**src/rtl/fetch_queue_unit.sv**
```systemverilog
// fetch_queue_unit: sequential PC generator feeding a small in-order fetch queue.
// Valid redirects flush the queue and retarget the PC. A misaligned target
// enqueues a single fault entry, and the unit then halts until the next valid
// redirect.
module fetch_queue_unit #(
  parameter int              XLEN     = 32,
  parameter logic [XLEN-1:0] RESET_PC = 32'h0000_0000,
  parameter int              IMEM_AW  = 10,
  parameter int              DEPTH    = 2
) (
  input  logic               clk,
  input  logic               rst,
  input  logic               redirect,
  input  logic [2:0]         npc_op,
  input  logic [XLEN-1:0]    pc_b,
  input  logic [XLEN-1:0]    pc_jal,
  input  logic [XLEN-1:0]    pc_jalr,
  output logic [IMEM_AW-1:0] imem_addr,
  input  logic [31:0]        imem_rdata,
  output logic               out_valid,
  input  logic               out_ready,
  output logic [XLEN-1:0]    out_pc,
  output logic [XLEN-1:0]    out_pcplus4,
  output logic [31:0]        out_instr,
  output logic               out_misalign
);

  localparam int PW = (DEPTH > 1) ? $clog2(DEPTH) : 1;
  localparam int CW = $clog2(DEPTH + 1);
  localparam logic [31:0] NOP_INSTR = 32'h0000_0013;

  typedef enum logic [1:0] {S_RUN, S_FAULT, S_HALT} state_e;

  state_e          state_q, state_d;
  logic [XLEN-1:0] pc_q, pc_d;
  logic [PW-1:0]   wptr_q, wptr_d, rptr_q, rptr_d;
  logic [CW-1:0]   count_q, count_d;

  // Queue storage; data is only meaningful where count says so, so it is not reset.
  logic [XLEN-1:0] ent_pc_q    [DEPTH];
  logic [XLEN-1:0] ent_pc4_q   [DEPTH];
  logic [31:0]     ent_instr_q [DEPTH];
  logic            ent_mis_q   [DEPTH];

  logic            valid_redir;
  logic [XLEN-1:0] target;
  logic [XLEN-1:0] pc_plus4;
  logic            full;
  logic            pop;
  logic            space;
  logic            push;
  logic            push_fault;

  assign imem_addr = pc_q[IMEM_AW+1:2];
  assign pc_plus4  = pc_q + XLEN'(4);

  // Redirect decode and target selection; reserved or sequential ops do not redirect.
  always_comb begin
    valid_redir = redirect && ((npc_op == 3'd1) || (npc_op == 3'd2) || (npc_op == 3'd3));
    case (npc_op)
      3'd1:    target = pc_b;
      3'd2:    target = pc_jal;
      default: target = pc_jalr;
    endcase
  end

  // Handshake: a redirect suppresses the pop so the flush wins cleanly.
  always_comb begin
    out_valid = (count_q != '0);
    full      = (count_q == CW'(DEPTH));
    pop       = out_valid && out_ready && !valid_redir;
    space     = !full || pop;
  end

  // Head entry, forced to zero when the queue is empty (including during reset).
  always_comb begin
    out_pc       = '0;
    out_pcplus4  = '0;
    out_instr    = '0;
    out_misalign = 1'b0;
    if (out_valid) begin
      out_pc       = ent_pc_q[rptr_q];
      out_pcplus4  = ent_pc4_q[rptr_q];
      out_instr    = ent_instr_q[rptr_q];
      out_misalign = ent_mis_q[rptr_q];
    end
  end

  // Next-state logic: redirect first, then per-state push decisions.
  always_comb begin
    state_d    = state_q;
    pc_d       = pc_q;
    push       = 1'b0;
    push_fault = 1'b0;
    if (valid_redir) begin
      pc_d    = target;
      state_d = (target[1:0] == 2'b00) ? S_RUN : S_FAULT;
    end else begin
      case (state_q)
        S_RUN: begin
          if (space) begin
            push = 1'b1;
            pc_d = pc_plus4;
          end
        end
        S_FAULT: begin
          if (space) begin
            push       = 1'b1;
            push_fault = 1'b1;
            state_d    = S_HALT;
          end
        end
        S_HALT:  state_d = S_HALT;
        default: state_d = S_RUN;
      endcase
    end
  end

  // Pointer and occupancy bookkeeping; power-of-two DEPTH makes pointers wrap naturally.
  always_comb begin
    wptr_d  = wptr_q;
    rptr_d  = rptr_q;
    count_d = count_q;
    if (valid_redir) begin
      wptr_d  = '0;
      rptr_d  = '0;
      count_d = '0;
    end else begin
      if (push) wptr_d = wptr_q + PW'(1);
      if (pop)  rptr_d = rptr_q + PW'(1);
      count_d = count_q + CW'(push) - CW'(pop);
    end
  end

  // Control state registers.
  always_ff @(posedge clk or posedge rst) begin
    if (rst) begin
      state_q <= S_RUN;
      pc_q    <= RESET_PC;
      wptr_q  <= '0;
      rptr_q  <= '0;
      count_q <= '0;
    end else begin
      state_q <= state_d;
      pc_q    <= pc_d;
      wptr_q  <= wptr_d;
      rptr_q  <= rptr_d;
      count_q <= count_d;
    end
  end

  // Entry write at the tail; a fault entry carries a NOP and the misalign flag.
  always_ff @(posedge clk) begin
    if (push) begin
      ent_pc_q[wptr_q]    <= pc_q;
      ent_pc4_q[wptr_q]   <= pc_plus4;
      ent_instr_q[wptr_q] <= push_fault ? NOP_INSTR : imem_rdata;
      ent_mis_q[wptr_q]   <= push_fault;
    end
  end

endmodule

```
**config.mk**
```make
export PLATFORM = ihp-sg13g2
export DESIGN_NAME = fetch_queue_unit
export DESIGN_NICKNAME = d
export VERILOG_FILES = /design/src/rtl/fetch_queue_unit.sv
export SDC_FILE = /design/constraint.sdc
export NUM_CORES = 1
export LEC_CHECK = 0
export ABC_CLOCK_PERIOD_IN_PS = 2200
export BUFFER_PORTS_ARGS = -buffer_cell sg13g2_buf_2
export CAP_MARGIN = 10
export CORE_ASPECT_RATIO = 0.9
export CORE_UTILIZATION = 60
export CTS_CLUSTER_DIAMETER = 60
export DETAILED_ROUTE_END_ITERATION = 8
export PLACE_DENSITY = 0.87
export SYNTH_ARGS = -nofsm -noshare
export SYNTH_HDL_FRONTEND = slang
export SYNTH_SLANG_ARGS = --single-unit
```
**constraint.sdc**
```tcl
create_clock -name clk -period 2.2 [get_ports clk]
set_input_delay 0.22 -clock clk [delete_from_list [all_inputs] [get_ports clk]]
set_output_delay 0.22 -clock clk [all_outputs]
set_load 0.02 [all_outputs]
```
==> results of run 1 <==
[layout make-up]
| cell class | count | area [sq um] | share of cell area (%) |
|---|---|---|---|
| multi-input combinational | 1019 | 9900 | 35.8 |
| tie | 190 | 1380 | 4.98 |
| clock buffer | 41 | 1660 | 6.01 |
| clock inverter | 3 | 18.1 | 0.0656 |
| timing repair buffer | 398 | 3410 | 12.3 |
| inverter | 22 | 123 | 0.446 |
| sequential | 228 | 11200 | 40.4 |
[per-layer routing]
metal	routed length, um	GRT usage [%]	share of wire (%)
Metal2	25600	31.7	50
Metal3	23800	20.5	46
Metal4	2240	0.244	4.3
Metal5	33	0	0.064
[cells by family after synthesis]
kind of cell	after synthesis	synth area share, %
AO/OA/AOI/OAI	366	15.5
XOR/XNOR	41	2.64
multiplexers	71	5.72
flip-flops	228	49.5
other	1	0.0321
AND/OR/NAND/NOR	541	20.0
buffers and inverters	169	6.64
[final timing paths]
check,startpoint,endpoint,slack (ns)
max,count_q[0],out_instr[24],0.36
min,pc_jalr[12],pc_q[12],0.11
max reg2reg,pc_q[13],ent_pc4_q[1][28],0.45
min reg2reg,ent_instr_q[0][16],ent_instr_q[0][16],0.28
max in group asynchronous,rst,pc_q[3],1.38
min in group asynchronous,rst,pc_q[26],0.27
[metrics by stage]
| stage | hold WS, ns | power (mW) | instances |
|---|---|---|---|
| 2_1_floorplan | 0.263 | 13.2 | 1606 |
| 6_report | 0.113 | 19.2 | 1901 |
| 3_5_place_dp | 0.276 | 15.5 | 1857 |
| 4_1_cts | 0.0980 | 19.2 | 1901 |
| 5_1_grt | 0.0914 | 20.1 | 1901 |
| 3_3_place_gp | 0.271 | 15.2 | 1857 |
[power by group through the flow]
stage	Sequential [mW]	Clock, mW	Combinational [mW]
finish	8.94	3.64	6.64
global route	9.06	3.77	7.28
CTS	8.93	3.63	6.64
detailed placement	8.96	0	6.53
global placement	8.88	0	6.33
floorplan	8.60	0	4.58
[tightest hold or removal path: stages]
cell	delay [ns]
sg13g2_buf_2	0.06
sg13g2_nand2_1	0.03
sg13g2_a22oi_1	0.05
[state kept, by name (all words and copies together), names as in the netlist]
register	cells
ent_mis_q	2
ent_instr_q	64
wptr_q	1
pc_q	32
ent_pc4_q	60
rptr_q	1
ent_pc_q	64
count_q	2
state_q	2
[cells in the final DEF (no fill, tap or decap), types with 2 or more instances in the layout]
| master | instances |
|---|---|
| sg13g2_a21o_1 | 8 |
| sg13g2_a21oi_1 | 125 |
| sg13g2_a221oi_1 | 18 |
| sg13g2_a22oi_1 | 23 |
| sg13g2_and2_1 | 8 |
| sg13g2_and3_1 | 4 |
| sg13g2_and4_1 | 8 |
| sg13g2_buf_1 | 140 |
| sg13g2_buf_16 | 32 |
| sg13g2_buf_2 | 253 |
| sg13g2_buf_4 | 2 |
| sg13g2_buf_8 | 12 |
| sg13g2_dfrbpq_1 | 228 |
| sg13g2_inv_1 | 22 |
| sg13g2_inv_2 | 3 |
| sg13g2_mux2_1 | 69 |
| sg13g2_mux2_2 | 2 |
| sg13g2_nand2_1 | 289 |
| sg13g2_nand2_2 | 2 |
| sg13g2_nand2b_1 | 116 |
| sg13g2_nand3_1 | 30 |
| sg13g2_nand3b_1 | 3 |
| sg13g2_nand4_1 | 16 |
| sg13g2_nor2_1 | 21 |
| sg13g2_nor2b_1 | 8 |
| sg13g2_nor3_1 | 13 |
| sg13g2_nor3_2 | 2 |
| sg13g2_nor4_1 | 7 |
| sg13g2_nor4_2 | 2 |
| sg13g2_o21ai_1 | 192 |
| sg13g2_or2_1 | 6 |
| sg13g2_or4_1 | 2 |
| sg13g2_tiehi | 190 |
| sg13g2_xnor2_1 | 29 |
| sg13g2_xor2_1 | 12 |
==> flow_summary.html, run 1 <==
<table>
<tr><th>Metric</th><th>Value</th></tr>
<tr><th colspan="2">Floorplan</th></tr>
<tr><td>Die W</td><td>between 200 and 250 um</td></tr>
<tr><td>Effective utilization at floorplan</td><td>around 60%</td></tr>
<tr><td>Die Height</td><td>219 um</td></tr>
<tr><td>CORE AREA</td><td>between 0.03 and 0.04 sq mm</td></tr>
<tr><td>Tap cell instance count</td><td>0</td></tr>
<tr><td>Area enclosed by the die boundary</td><td>around 0.052 sq mm</td></tr>
<tr><td>Top-Level Pins</td><td>~240</td></tr>
<tr><td>Number of placement rows</td><td>48</td></tr>
<tr><th colspan="2">Setup path</th></tr>
<tr><td>Cell family contributing the most delay on the critical path</td><td>simple AND/OR/NAND/NOR gates</td></tr>
<tr><td>CP endpoint kind</td><td>output port</td></tr>
<tr><td>Worst EP arrival</td><td>between 1.5 and 2 ns</td></tr>
<tr><td>Bufs and invs on worst path</td><td>3</td></tr>
<tr><td>Cell-by-cell trace of the critical path</td><td>nor2_1 &gt; buf_8 &gt; buf_1 &gt; a21oi_1 &gt; buf_2</td></tr>
<tr><td>CP Max Fanout</td><td>8</td></tr>
<tr><td>Data required time of the critical path</td><td>approximately 2.0 ns</td></tr>
<tr><td>Startpoint type of the worst setup path</td><td>flip-flop</td></tr>
<tr><td>Largest stage delay on the critical path</td><td>approximately 0.52 ns</td></tr>
<tr><td>Critical setup path kind</td><td>reg2out</td></tr>
<tr><td>Cell with the largest stage delay on the worst path</td><td>sg13g2_nor2_1</td></tr>
<tr><td>Critical Path Stages</td><td>5</td></tr>
<tr><td>Depth of the worst register-to-register path</td><td>6</td></tr>
<tr><th colspan="2">Power and ir drop</th></tr>
<tr><td>Total power per unit cell area</td><td>around 690 mW/mm^2</td></tr>
<tr><td>IR drop worst, VDD</td><td>~18000 uV</td></tr>
<tr><td>Clock network power share</td><td>18.9%</td></tr>
<tr><td>Seq pwr share</td><td>46.5%</td></tr>
<tr><td>Combinational cell fraction of total power</td><td>about a third</td></tr>
<tr><td>Cell-internal power</td><td>13.2 mW</td></tr>
<tr><td>Net Sw Frac</td><td>31.2%</td></tr>
<tr><td>Leakage power summed over all cells</td><td>approximately 800 nW</td></tr>
<tr><td>Switch Pwr</td><td>approximately 6 mW</td></tr>
<tr><th colspan="2">Synth</th></tr>
<tr><td>Netlist Area Pre-Place</td><td>0.0226 sq mm</td></tr>
<tr><td>Mean cell area of the mapped netlist</td><td>between 15 and 20 sq um</td></tr>
<tr><td>Register bit total from synthesis</td><td>around 230</td></tr>
<tr><td>Synthesis warning total</td><td>1</td></tr>
<tr><td>Biggest area contributors in the synthesized netlist</td><td>sg13g2_dfrbpq_1 49%, sg13g2_nand2_1 9.3%, sg13g2_o21ai_1 7.7%</td></tr>
<tr><td>Top FF cell, synth</td><td>sg13g2_dfrbpq_1</td></tr>
<tr><td>Post-synthesis sequential area ratio</td><td>between 40 and 50%</td></tr>
<tr><td>Leading area contributor after synthesis</td><td>sg13g2_dfrbpq_1</td></tr>
<tr><td>Commonest cells in the netlist</td><td>289 x sg13g2_nand2_1, 228 x sg13g2_dfrbpq_1, 192 x sg13g2_o21ai_1, 125 x sg13g2_a21oi_1, 116 x sg13g2_nand2b_1</td></tr>
<tr><td>Unique cell type count in the Yosys netlist</td><td>38</td></tr>
<tr><td>Share of Yosys cell area claimed by the top area cell type</td><td>49.5%</td></tr>
<tr><td>Count of mapped cells out of synthesis</td><td>1417</td></tr>
<tr><td>Most used standard cell by instance count after synthesis</td><td>sg13g2_nand2_1</td></tr>
<tr><th colspan="2">Drt</th></tr>
<tr><td>DRC violations left</td><td>0</td></tr>
<tr><td>DR WL/cell</td><td>approximately 27 um</td></tr>
<tr><td>DR iter-0 viols</td><td>about 770</td></tr>
<tr><td>Router iterations before antenna repair</td><td>5</td></tr>
<tr><td>Total number of vias</td><td>around 11000</td></tr>
<tr><td>Residual antenna-violating net count after detailed routing</td><td>0</td></tr>
<tr><td>Average vias per placed instance</td><td>6.03</td></tr>
<tr><td>Routed wire length</td><td>between 50000 and 60000 um</td></tr>
<tr><th colspan="2">CTS</th></tr>
<tr><td>CTS tree</td><td>done</td></tr>
<tr><td>Clock latency on the worst-skew pair</td><td>0.29 ns</td></tr>
<tr><td>Buffer levels on the longest clock path</td><td>3</td></tr>
<tr><td>Clock-pin slew on the worst setup and hold paths</td><td>~0.02 ns</td></tr>
<tr><td>Number of clock buffers inserted by TritonCTS</td><td>38</td></tr>
<tr><td>Setup Fix Bufs, Post-CTS</td><td>0</td></tr>
<tr><td># clock sinks</td><td>~230</td></tr>
<tr><td>Number of buffers inserted for hold repair after clock tree synthesis</td><td>0</td></tr>
<tr><td>CTS-repair resized insts</td><td>0</td></tr>
<tr><td>Clk Tree Root Cell</td><td>sg13g2_buf_8</td></tr>
<tr><td>H-tree lvl count</td><td>3</td></tr>
<tr><th colspan="2">Global routing</th></tr>
<tr><td>Initial antenna violation count</td><td>0</td></tr>
<tr><td>Gr ovfl total</td><td>0</td></tr>
<tr><td>Global routing usage summed across all routing layers</td><td>12.8%</td></tr>
<tr><td>Global-route wire length before repair</td><td>79700 um</td></tr>
<tr><td>Pin count of the biggest net entering global routing</td><td>9</td></tr>
<tr><td>Number of global-route vias before repair</td><td>roughly 12000</td></tr>
<tr><th colspan="2">Final layout</th></tr>
<tr><td>Fin area</td><td>roughly 0.028 sq mm</td></tr>
<tr><td>Layout cell share with drive strength beyond 1</td><td>between 10% and 20%</td></tr>
<tr><td>Antenna diode count</td><td>0</td></tr>
<tr><td>Area overhead of the layout relative to synthesis</td><td>22.5%</td></tr>
<tr><td>Utilization after layout</td><td>74.7%</td></tr>
<tr><td>Net count of the finished layout</td><td>slightly above 2000</td></tr>
<tr><td>Filler cell count</td><td>roughly 1600</td></tr>
<tr><th colspan="2">Timing</th></tr>
<tr><td>Sum Neg Setup Slack</td><td>0 ns</td></tr>
<tr><td>Slew at the pin closest to its max-slew limit</td><td>roughly 0.65 ns</td></tr>
<tr><td>Setup repair after global routing missed its margin</td><td>false</td></tr>
<tr><td>Clock period minus worst slack</td><td>approximately 1.8 ns</td></tr>
<tr><td>Worst rel slew slack</td><td>roughly three quarters</td></tr>
<tr><td>Max-fanout violation count</td><td>0</td></tr>
<tr><td>Max frequency</td><td>542 MHz</td></tr>
<tr><td>Clock skew</td><td>between 0.01 and 0.015 ns</td></tr>
<tr><td>Final worst setup slack</td><td>roughly 0.36 ns</td></tr>
<tr><td>Hold Vio Cnt, Final</td><td>0</td></tr>
<tr><td>Final cycle utilization of the critical path</td><td>a little over four fifths</td></tr>
<tr><td>Final-report max-slew violation count</td><td>0</td></tr>
<tr><td>Final setup vio count</td><td>0</td></tr>
<tr><th colspan="2">Placement</th></tr>
<tr><td>Final estimated routing congestion in global placement</td><td>0.609</td></tr>
<tr><td>Placed wire-length estimate after detailed placement</td><td>a little over 40000 um</td></tr>
<tr><td>Number of buffers inserted by port buffering</td><td>approximately 240</td></tr>
<tr><td>Minimum setup slack after placement</td><td>roughly 0.5 ns</td></tr>
<tr><td>Total placed instance area</td><td>approximately 0.026 sq mm</td></tr>
<tr><th colspan="2">Min path</th></tr>
<tr><td>Instance count along the most critical hold path</td><td>3</td></tr>
<tr><td>Kind of path behind the tightest hold check</td><td>in2reg</td></tr>
<tr><th colspan="2">Job</th></tr>
<tr><td>Max-capacitance violation count</td><td>0</td></tr>
<tr><th colspan="2">Status</th></tr>
<tr><td>Result of the run</td><td>completed</td></tr>
</table>
(Power assumes the default switching activity.)
==> run 2: changes to the inputs <==
Settings changed: ABC_CLOCK_PERIOD_IN_PS 2200 to 1560, CORE_UTILIZATION 60 to 51, PLACE_DENSITY 0.87 to 0.78.
Clock period 2.2 ns to 1.56 ns, I/O delays scaled along.
==> run 2 against run 1 <==
Compared with the run above:
- register-to-register slack got worse by 0.36 ns
- setup slack worse by 0.27 ns
- wire length increased by 3.2%
- clock skew is 0.0025 ns lower
- global-route usage down 1.4 points
- combinational power up 47%
- utilization down 9.9 points
- design area increased by 2.0%
- first-iteration DRC count is 5.0% higher
- highest routed layer is now Metal4
==> flow_summary.html, run 2 (synthesis gave the netlist of run 1 again) <==
<table>
<tr><th>Metric</th><th>Value</th></tr>
<tr><th colspan="2">Status</th></tr>
<tr><td>Result of the run</td><td>completed</td></tr>
<tr><th colspan="2">Timing</th></tr>
<tr><td>Clock period minus worst slack</td><td>1.47 ns</td></tr>
<tr><td>Tightest hold margin</td><td>about 0.052 ns</td></tr>
<tr><td>Worst rel slew slack</td><td>87.1%</td></tr>
<tr><td>Final setup vio count</td><td>0</td></tr>
<tr><td>Setup repair after global routing missed its margin</td><td>false</td></tr>
<tr><td>Final worst setup slack</td><td>between 0.08 and 0.09 ns</td></tr>
<tr><td>Max frequency</td><td>678 MHz</td></tr>
<tr><td>Final-report max-slew violation count</td><td>0</td></tr>
<tr><td>Final cycle utilization of the critical path</td><td>94.5%</td></tr>
<tr><td>Slew at the pin closest to its max-slew limit</td><td>roughly 0.32 ns</td></tr>
<tr><td>Hold Vio Cnt, Final</td><td>0</td></tr>
<tr><td>Max-fanout violation count</td><td>0</td></tr>
<tr><td>Sum Neg Setup Slack</td><td>0 ns</td></tr>
<tr><td>Clock skew</td><td>slightly above 0.008 ns</td></tr>
<tr><th colspan="2">CTS</th></tr>
<tr><td># clock sinks</td><td>~230</td></tr>
<tr><td>Buffer levels on the longest clock path</td><td>3</td></tr>
<tr><td>Number of buffers inserted for hold repair after clock tree synthesis</td><td>0</td></tr>
<tr><td>Clock latency on the worst-skew pair</td><td>0.29 ns</td></tr>
<tr><td>Clk Tree Root Cell</td><td>sg13g2_buf_8</td></tr>
<tr><td>Clock-pin slew on the worst setup and hold paths</td><td>0.02 ns</td></tr>
<tr><td>CTS tree</td><td>done</td></tr>
<tr><td>Number of clock buffers inserted by TritonCTS</td><td>39</td></tr>
<tr><td>H-tree lvl count</td><td>3</td></tr>
<tr><th colspan="2">Min path</th></tr>
<tr><td>Kind of path behind the tightest hold check</td><td>in2reg</td></tr>
<tr><th colspan="2">Floorplan</th></tr>
<tr><td>Die Height</td><td>between 200 and 250 um</td></tr>
<tr><td>Effective utilization at floorplan</td><td>around half</td></tr>
<tr><td>Area enclosed by the die boundary</td><td>0.0602 sq mm</td></tr>
<tr><td>Tap cell instance count</td><td>0</td></tr>
<tr><td>Top-Level Pins</td><td>243</td></tr>
<tr><td>CORE AREA</td><td>0.0435 sq mm</td></tr>
<tr><td>Die W</td><td>~260 um</td></tr>
<tr><td>Number of placement rows</td><td>52</td></tr>
<tr><th colspan="2">Setup path</th></tr>
<tr><td>Critical Path Stages</td><td>7</td></tr>
<tr><td>Source of the critical timing path</td><td>pc_q[3]</td></tr>
<tr><td>Flop-to-flop setup slack</td><td>between 0.08 and 0.09 ns</td></tr>
<tr><td>Endpoint of the worst-slack reg-to-reg timing path</td><td>ent_pc4_q[1][20]</td></tr>
<tr><td>Startpoint of the most critical register-to-register path</td><td>pc_q[3]</td></tr>
<tr><td>Worst EP arrival</td><td>about 1.6 ns</td></tr>
<tr><td>CP Max Fanout</td><td>7</td></tr>
<tr><td>Bufs and invs on worst path</td><td>2</td></tr>
<tr><td>Critical setup path kind</td><td>reg2reg</td></tr>
<tr><td>Largest stage delay on the critical path</td><td>0.27 ns</td></tr>
<tr><td>Depth of the worst register-to-register path</td><td>7</td></tr>
<tr><td>Cell-by-cell trace of the critical path</td><td>nand4_1 &gt; nor4_1 &gt; buf_2 &gt; buf_1 &gt; nand3_1 &gt; xor2_1 &gt; o21ai_1</td></tr>
<tr><td>Data required time of the critical path</td><td>roughly 1.7 ns</td></tr>
<tr><td>CP endpoint kind</td><td>flip-flop</td></tr>
<tr><td>Cell with the largest stage delay on the worst path</td><td>sg13g2_nand4_1</td></tr>
<tr><td>Startpoint type of the worst setup path</td><td>flip-flop</td></tr>
<tr><td>Cell family contributing the most delay on the critical path</td><td>simple AND/OR/NAND/NOR gates</td></tr>
<tr><td>Critical path endpoint</td><td>ent_pc4_q[1][20]</td></tr>
<tr><th colspan="2">Final layout</th></tr>
<tr><td>Layout cell share with drive strength beyond 1</td><td>~18%</td></tr>
<tr><td>Most frequent cells in the layout</td><td>289 x sg13g2_nand2_1, 275 x sg13g2_buf_2, 227 x sg13g2_dfrbpq_1, 192 x sg13g2_o21ai_1, 190 x sg13g2_tiehi</td></tr>
<tr><td>Registers with the most flip-flops</td><td>ent_instr_q x64, ent_pc_q x64, ent_pc4_q x60</td></tr>
<tr><td>Area overhead of the layout relative to synthesis</td><td>24.9%</td></tr>
<tr><td>Filler cell count</td><td>approximately 2200</td></tr>
<tr><td>Commonest non-fill, non-tap cell in the layout</td><td>sg13g2_nand2_1</td></tr>
<tr><td>Antenna diode count</td><td>0</td></tr>
<tr><td>Net count of the finished layout</td><td>2078</td></tr>
<tr><th colspan="2">Global routing</th></tr>
<tr><td>Gr ovfl total</td><td>0</td></tr>
<tr><td>Global routing usage summed across all routing layers</td><td>~11%</td></tr>
<tr><td>Global-route wire length before repair</td><td>a little over 80000 um</td></tr>
<tr><td>Pin count of the biggest net entering global routing</td><td>9</td></tr>
<tr><td>Number of global-route vias before repair</td><td>roughly 12000</td></tr>
<tr><td>Initial antenna violation count</td><td>0</td></tr>
<tr><th colspan="2">Power and ir drop</th></tr>
<tr><td>Total power per unit cell area</td><td>roughly 980 mW/mm^2</td></tr>
<tr><td>IR drop worst, VDD</td><td>around 23000 uV</td></tr>
<tr><td>Leakage power summed over all cells</td><td>about 1100 nW</td></tr>
<tr><th colspan="2">Placement</th></tr>
<tr><td>Final estimated routing congestion in global placement</td><td>0.614</td></tr>
<tr><td>Placed wire-length estimate after detailed placement</td><td>~43000 um</td></tr>
<tr><td>Minimum setup slack after placement</td><td>0.138 ns</td></tr>
<tr><td>Number of buffers inserted by port buffering</td><td>about 240</td></tr>
<tr><th colspan="2">Drt</th></tr>
<tr><td>Residual antenna-violating net count after detailed routing</td><td>0</td></tr>
<tr><td>DR iter-0 viols</td><td>between 800 and 900</td></tr>
<tr><td>DRC violations left</td><td>0</td></tr>
<tr><td>Total number of vias</td><td>approximately 11000</td></tr>
<tr><td>Routed wire length</td><td>around 53000 um</td></tr>
<tr><td>DR WL/cell</td><td>~27 um</td></tr>
<tr><td>Average vias per placed instance</td><td>between 5 and 6</td></tr>
<tr><td>Router iterations before antenna repair</td><td>5</td></tr>
<tr><th colspan="2">Job</th></tr>
<tr><td>Max-capacitance violation count</td><td>0</td></tr>
</table>
[run 2: cell types whose count changed in the layout (fill, tap and decap cells not counted), moves of 3 or more]
cell          previous run  this run
sg13g2_buf_1           140       149
sg13g2_buf_4             2        15
sg13g2_buf_2           253       275
sg13g2_buf_8            12        15
[run 2: layer usage]
metal	vias up	wire, um	global-route usage (%)
Metal4	0	1780	0.0720
Metal1	5840	-	-
Metal5	-	0	0
Metal2	5312	25900	26.8
Metal3	315	25600	19.4
[run 2: report_power, final]
part	internal (mW)	switching, mW
Clock	3.50	1.78
Combinational	4.00	5.77
Sequential	11.5	1.00
[run 2: cell type report]
| cell class | count | area, sq um | area share (%) |
|---|---|---|---|
| inverters | 22 | 123 | 0.437 |
| tie cells | 190 | 1380 | 4.89 |
| clock inverters | 4 | 25.4 | 0.0900 |
| multi-input cells | 1019 | 9910 | 35.1 |
| flip-flops and latches | 228 | 11200 | 39.6 |
| clock buffers | 43 | 1710 | 6.07 |
| repair buffers | 443 | 3890 | 13.8 |
[run 2: worst min-delay path by stage]
stage                        from            endpoint  cells past startpoint
2_1_floorplan  ent_instr_q[1][10]  ent_instr_q[1][10]                      2
3_3_place_gp       ent_pc_q[0][6]      ent_pc_q[0][6]                      2
3_5_place_dp      ent_pc4_q[1][3]     ent_pc4_q[1][3]                      2
4_1_cts            imem_rdata[18]  ent_instr_q[0][18]                      3
5_1_grt            imem_rdata[13]  ent_instr_q[1][13]                      3
6_report              pc_jalr[12]            pc_q[12]                      3
[run 2: timing repair]
action	CTS	global route
pin swaps	0	0
gates resized for setup	3	10
setup endpoints to repair	23	18
setup buffers	0	0
[run 2: per-stage QoR]
step	total power [mW]	utilization [%]	cells	area, sq um
after floorplan	18.6	-	1606	23900
after detailed placement	22.2	60.8	1902	26400
after global routing	28.9	64.9	1949	28200
after global placement	21.9	60.8	1902	26400
after CTS	27.5	64.8	1949	28200
final	27.5	64.9	1949	28200
[run 2: worst reg2reg max path, stage delays in order (launching register included)]
cell and delay (ns):
sg13g2_dfrbpq_1 0.19, sg13g2_nand4_1 0.27, sg13g2_nor4_1 0.27, sg13g2_buf_2 0.18, sg13g2_buf_1 0.11, sg13g2_nand3_1 0.10
sg13g2_xor2_1 0.14, sg13g2_o21ai_1 0.10
==> run 3: changes to the inputs <==
Settings changed: CORE_ASPECT_RATIO 0.9 to not set.
==> run 3 against run 2 <==
Compared with the run above:
- critical path depth decreased by 1
- maximum frequency is 0.17% lower
- power shrank 0.56%
- first-iteration DRC count fell by 24%
- clock skew is 0.0020 ns lower
- die area about the same
- setup slack worse by 0.0026 ns
- combinational power fell by 1%
- via count down 1.0%
- sequential cell count is the same
- largest power group unchanged
- highest routed layer is now Metal5
==> flow_summary.html, run 3 (synthesis gave the netlist of run 1 again) <==
<table>
<tr><th>Metric</th><th>Value</th></tr>
<tr><th colspan="2">Setup path</th></tr>
<tr><td>Flop-to-flop setup slack</td><td>just over 0.08 ns</td></tr>
<tr><td>Startpoint of the most critical register-to-register path</td><td>pc_q[3]</td></tr>
<tr><td>Worst EP arrival</td><td>between 1.5 and 2 ns</td></tr>
<tr><td>CP endpoint kind</td><td>flip-flop</td></tr>
<tr><td>Endpoint of the worst-slack reg-to-reg timing path</td><td>pc_q[28]</td></tr>
<tr><td>Data required time of the critical path</td><td>approximately 1.7 ns</td></tr>
<tr><td>Startpoint type of the worst setup path</td><td>flip-flop</td></tr>
<tr><td>Critical setup path kind</td><td>reg2reg</td></tr>
<tr><td>Depth of the worst register-to-register path</td><td>6</td></tr>
<tr><td>CP Max Fanout</td><td>8</td></tr>
<tr><th colspan="2">Drt</th></tr>
<tr><td>Metal3 Routed Length</td><td>between 20000 and 25000 um</td></tr>
<tr><td>Routed wire length</td><td>between 50000 and 60000 um</td></tr>
<tr><td>DR WL/cell</td><td>about 26 um</td></tr>
<tr><td>WL Metal4</td><td>roughly 1700 um</td></tr>
<tr><td>Metal2 wire length</td><td>between 20000 and 30000 um</td></tr>
<tr><td>DR iter-0 viols</td><td>609</td></tr>
<tr><td>Router iterations before antenna repair</td><td>5</td></tr>
<tr><td>DRC violations left</td><td>0</td></tr>
<tr><td>Residual antenna-violating net count after detailed routing</td><td>0</td></tr>
<tr><td>Average vias per placed instance</td><td>approximately 5.8</td></tr>
<tr><td>Total number of vias</td><td>roughly 11000</td></tr>
<tr><th colspan="2">CTS</th></tr>
<tr><td>Clock-pin slew on the worst setup and hold paths</td><td>0.03 ns</td></tr>
<tr><td>Clk Tree Root Cell</td><td>sg13g2_buf_8</td></tr>
<tr><td>CTS tree</td><td>done</td></tr>
<tr><td>H-tree lvl count</td><td>3</td></tr>
<tr><td>Clock latency on the worst-skew pair</td><td>a little under 0.3 ns</td></tr>
<tr><td>Number of clock buffers inserted by TritonCTS</td><td>40</td></tr>
<tr><td># clock sinks</td><td>228</td></tr>
<tr><td>Buffer levels on the longest clock path</td><td>3</td></tr>
<tr><th colspan="2">Global routing</th></tr>
<tr><td>Pin count of the biggest net entering global routing</td><td>9</td></tr>
<tr><td>Number of global-route vias before repair</td><td>about 12000</td></tr>
<tr><td>Global-route wire length before repair</td><td>roughly 79000 um</td></tr>
<tr><td>Initial antenna violation count</td><td>0</td></tr>
<tr><td>Gr ovfl total</td><td>0</td></tr>
<tr><td>Global routing usage summed across all routing layers</td><td>between 10% and 20%</td></tr>
<tr><th colspan="2">Min path</th></tr>
<tr><td>Instance count along the most critical hold path</td><td>3</td></tr>
<tr><td>Hold EP</td><td>pc_q[12]</td></tr>
<tr><td>Hold wc startpoint</td><td>pc_jalr[12]</td></tr>
<tr><td>Kind of path behind the tightest hold check</td><td>in2reg</td></tr>
<tr><th colspan="2">Placement</th></tr>
<tr><td>Placed insts</td><td>1908</td></tr>
<tr><td>Placed wire-length estimate after detailed placement</td><td>41500 um</td></tr>
<tr><td>Number of buffers inserted by port buffering</td><td>between 200 and 250</td></tr>
<tr><td>Final estimated routing congestion in global placement</td><td>between 0.6 and 0.7</td></tr>
<tr><td>Minimum setup slack after placement</td><td>-0.119 ns</td></tr>
<tr><th colspan="2">Timing</th></tr>
<tr><td>Slew at the pin closest to its max-slew limit</td><td>between 0.2 and 0.3 ns</td></tr>
<tr><td>Max-fanout violation count</td><td>0</td></tr>
<tr><td>Final worst setup slack</td><td>~0.083 ns</td></tr>
<tr><td>Max frequency</td><td>677 MHz</td></tr>
<tr><td>Final setup vio count</td><td>0</td></tr>
<tr><td>Final-report max-slew violation count</td><td>0</td></tr>
<tr><td>Final cycle utilization of the critical path</td><td>94.7%</td></tr>
<tr><td>Clock period minus worst slack</td><td>roughly 1.5 ns</td></tr>
<tr><td>Hold Vio Cnt, Final</td><td>0</td></tr>
<tr><td>Setup repair after global routing missed its margin</td><td>true</td></tr>
<tr><td>Worst rel slew slack</td><td>between 80% and 90%</td></tr>
<tr><td>Clock skew</td><td>0.00603 ns</td></tr>
<tr><th colspan="2">Floorplan</th></tr>
<tr><td>Area enclosed by the die boundary</td><td>~0.06 sq mm</td></tr>
<tr><td>CORE AREA</td><td>0.0436 sq mm</td></tr>
<tr><td>Effective utilization at floorplan</td><td>about half</td></tr>
<tr><td>Die Height</td><td>between 200 and 250 um</td></tr>
<tr><td>Tap cell instance count</td><td>0</td></tr>
<tr><td>Top-Level Pins</td><td>about 240</td></tr>
<tr><td>Number of placement rows</td><td>55</td></tr>
<tr><td>Die W</td><td>approximately 250 um</td></tr>
<tr><th colspan="2">Power and ir drop</th></tr>
<tr><td>Clock network power share</td><td>between 10% and 20%</td></tr>
<tr><td>Leakage power summed over all cells</td><td>approximately 1100 nW</td></tr>
<tr><td>Cell-internal power</td><td>approximately 19 mW</td></tr>
<tr><td>Total power per unit cell area</td><td>about 970 mW/mm^2</td></tr>
<tr><td>Combinational cell fraction of total power</td><td>35.2%</td></tr>
<tr><td>Switch Pwr</td><td>between 8 and 9 mW</td></tr>
<tr><td>Net Sw Frac</td><td>31.0%</td></tr>
<tr><td>Seq pwr share</td><td>between 40 and 50%</td></tr>
<tr><td>IR drop worst, VDD</td><td>about 55000 uV</td></tr>
<tr><th colspan="2">Final layout</th></tr>
<tr><td>Layout cell share with drive strength beyond 1</td><td>approximately 17%</td></tr>
<tr><td>Commonest non-fill, non-tap cell in the layout</td><td>sg13g2_nand2_1</td></tr>
<tr><td>Area overhead of the layout relative to synthesis</td><td>24.9%</td></tr>
<tr><td>Antenna diode count</td><td>0</td></tr>
<tr><td>Registers with the most flip-flops</td><td>ent_instr_q x64, ent_pc_q x64, ent_pc4_q x60</td></tr>
<tr><td>Most frequent cells in the layout</td><td>289 x sg13g2_nand2_1, 271 x sg13g2_buf_2, 227 x sg13g2_dfrbpq_1, 192 x sg13g2_o21ai_1, 190 x sg13g2_tiehi</td></tr>
<tr><td>Final Instance Count excl. Fillers</td><td>1964</td></tr>
<tr><td>Net count of the finished layout</td><td>between 2000 and 2500</td></tr>
<tr><th colspan="2">Status</th></tr>
<tr><td>Result of the run</td><td>completed</td></tr>
<tr><th colspan="2">Job</th></tr>
<tr><td>Max-capacitance violation count</td><td>0</td></tr>
</table>
## run 3: metrics by stage
stage / power, mW / TNS [ns] / instance area [sq um] / hold slack [ns] / util, %
final: 27.4 / 0 / 28200 / 0.0536 / 64.7
after global routing: 28.8 / -0.00213 / 28200 / 0.0256 / 64.7
after CTS: 27.4 / 0 / 28200 / 0.0305 / 64.6
after detailed placement: 22.1 / -1.25 / 26400 / 0.277 / 60.5
after global placement: 21.7 / 0 / 26400 / 0.271 / 60.4
after floorplan: 18.6 / 0 / 23900 / 0.263 / -
## run 3: cell type report
type | instances | area (sq um)
sequential | 228 | 11200
clock buffer | 42 | 1690
timing repair buffer | 454 | 3880
fill | 2194 | 15400
multi-input combinational | 1019 | 9910
clock inverter | 9 | 63.5
inverter | 22 | 123
tie | 190 | 1380
## run 3: power by group through the flow
stage               combinational, mW  clock [mW]  sequential (mW)
floorplan                        6.45           0             12.1
global placement                 9.28           0             12.4
detailed placement               9.52           0             12.5
CTS                              9.63        5.28             12.5
global route                     10.6        5.49             12.7
finish                           9.64        5.25             12.5
## run 3: worst max-delay path by stage
stage	start	to	slack [ns]	cells after the start
after global routing	pc_q[3]	pc_q[28]	-0.002	6
after detailed placement	count_q[1]	ent_instr_q[1][15]	-0.12	9
after floorplan	pc_q[3]	ent_pc4_q[0][27]	0.26	8
after CTS	pc_q[14]	pc_q[28]	0.01	6
after global placement	out_ready	ent_instr_q[1][30]	0.08	7
final	pc_q[3]	pc_q[28]	0.08	6
## run 3: layer usage
metal,vias up,part of all wire (%),track usage (%)
Metal3,280,47,18.5
Metal1,5881,-,-
Metal4,8,3.3,0.366
Metal5,-,0.11,0
Metal2,5183,50,26.1
## run 3: repair_timing
action	in CTS	in global routing
resized for setup	5	11
hold buffers	0	0
pin swaps	1	2
endpoints found under the hold margin	0	0
endpoints found under the setup margin	45	73
setup buffers	3	2
## run 3: worst max-delay path, cell delays in order (launching register included)
cell	delay, ns
sg13g2_dfrbpq_1	0.19
sg13g2_nand4_1	0.24
sg13g2_nor4_1	0.26
sg13g2_buf_2	0.19
sg13g2_and3_1	0.19
sg13g2_nand2_1	0.09
sg13g2_a221oi_1	0.16
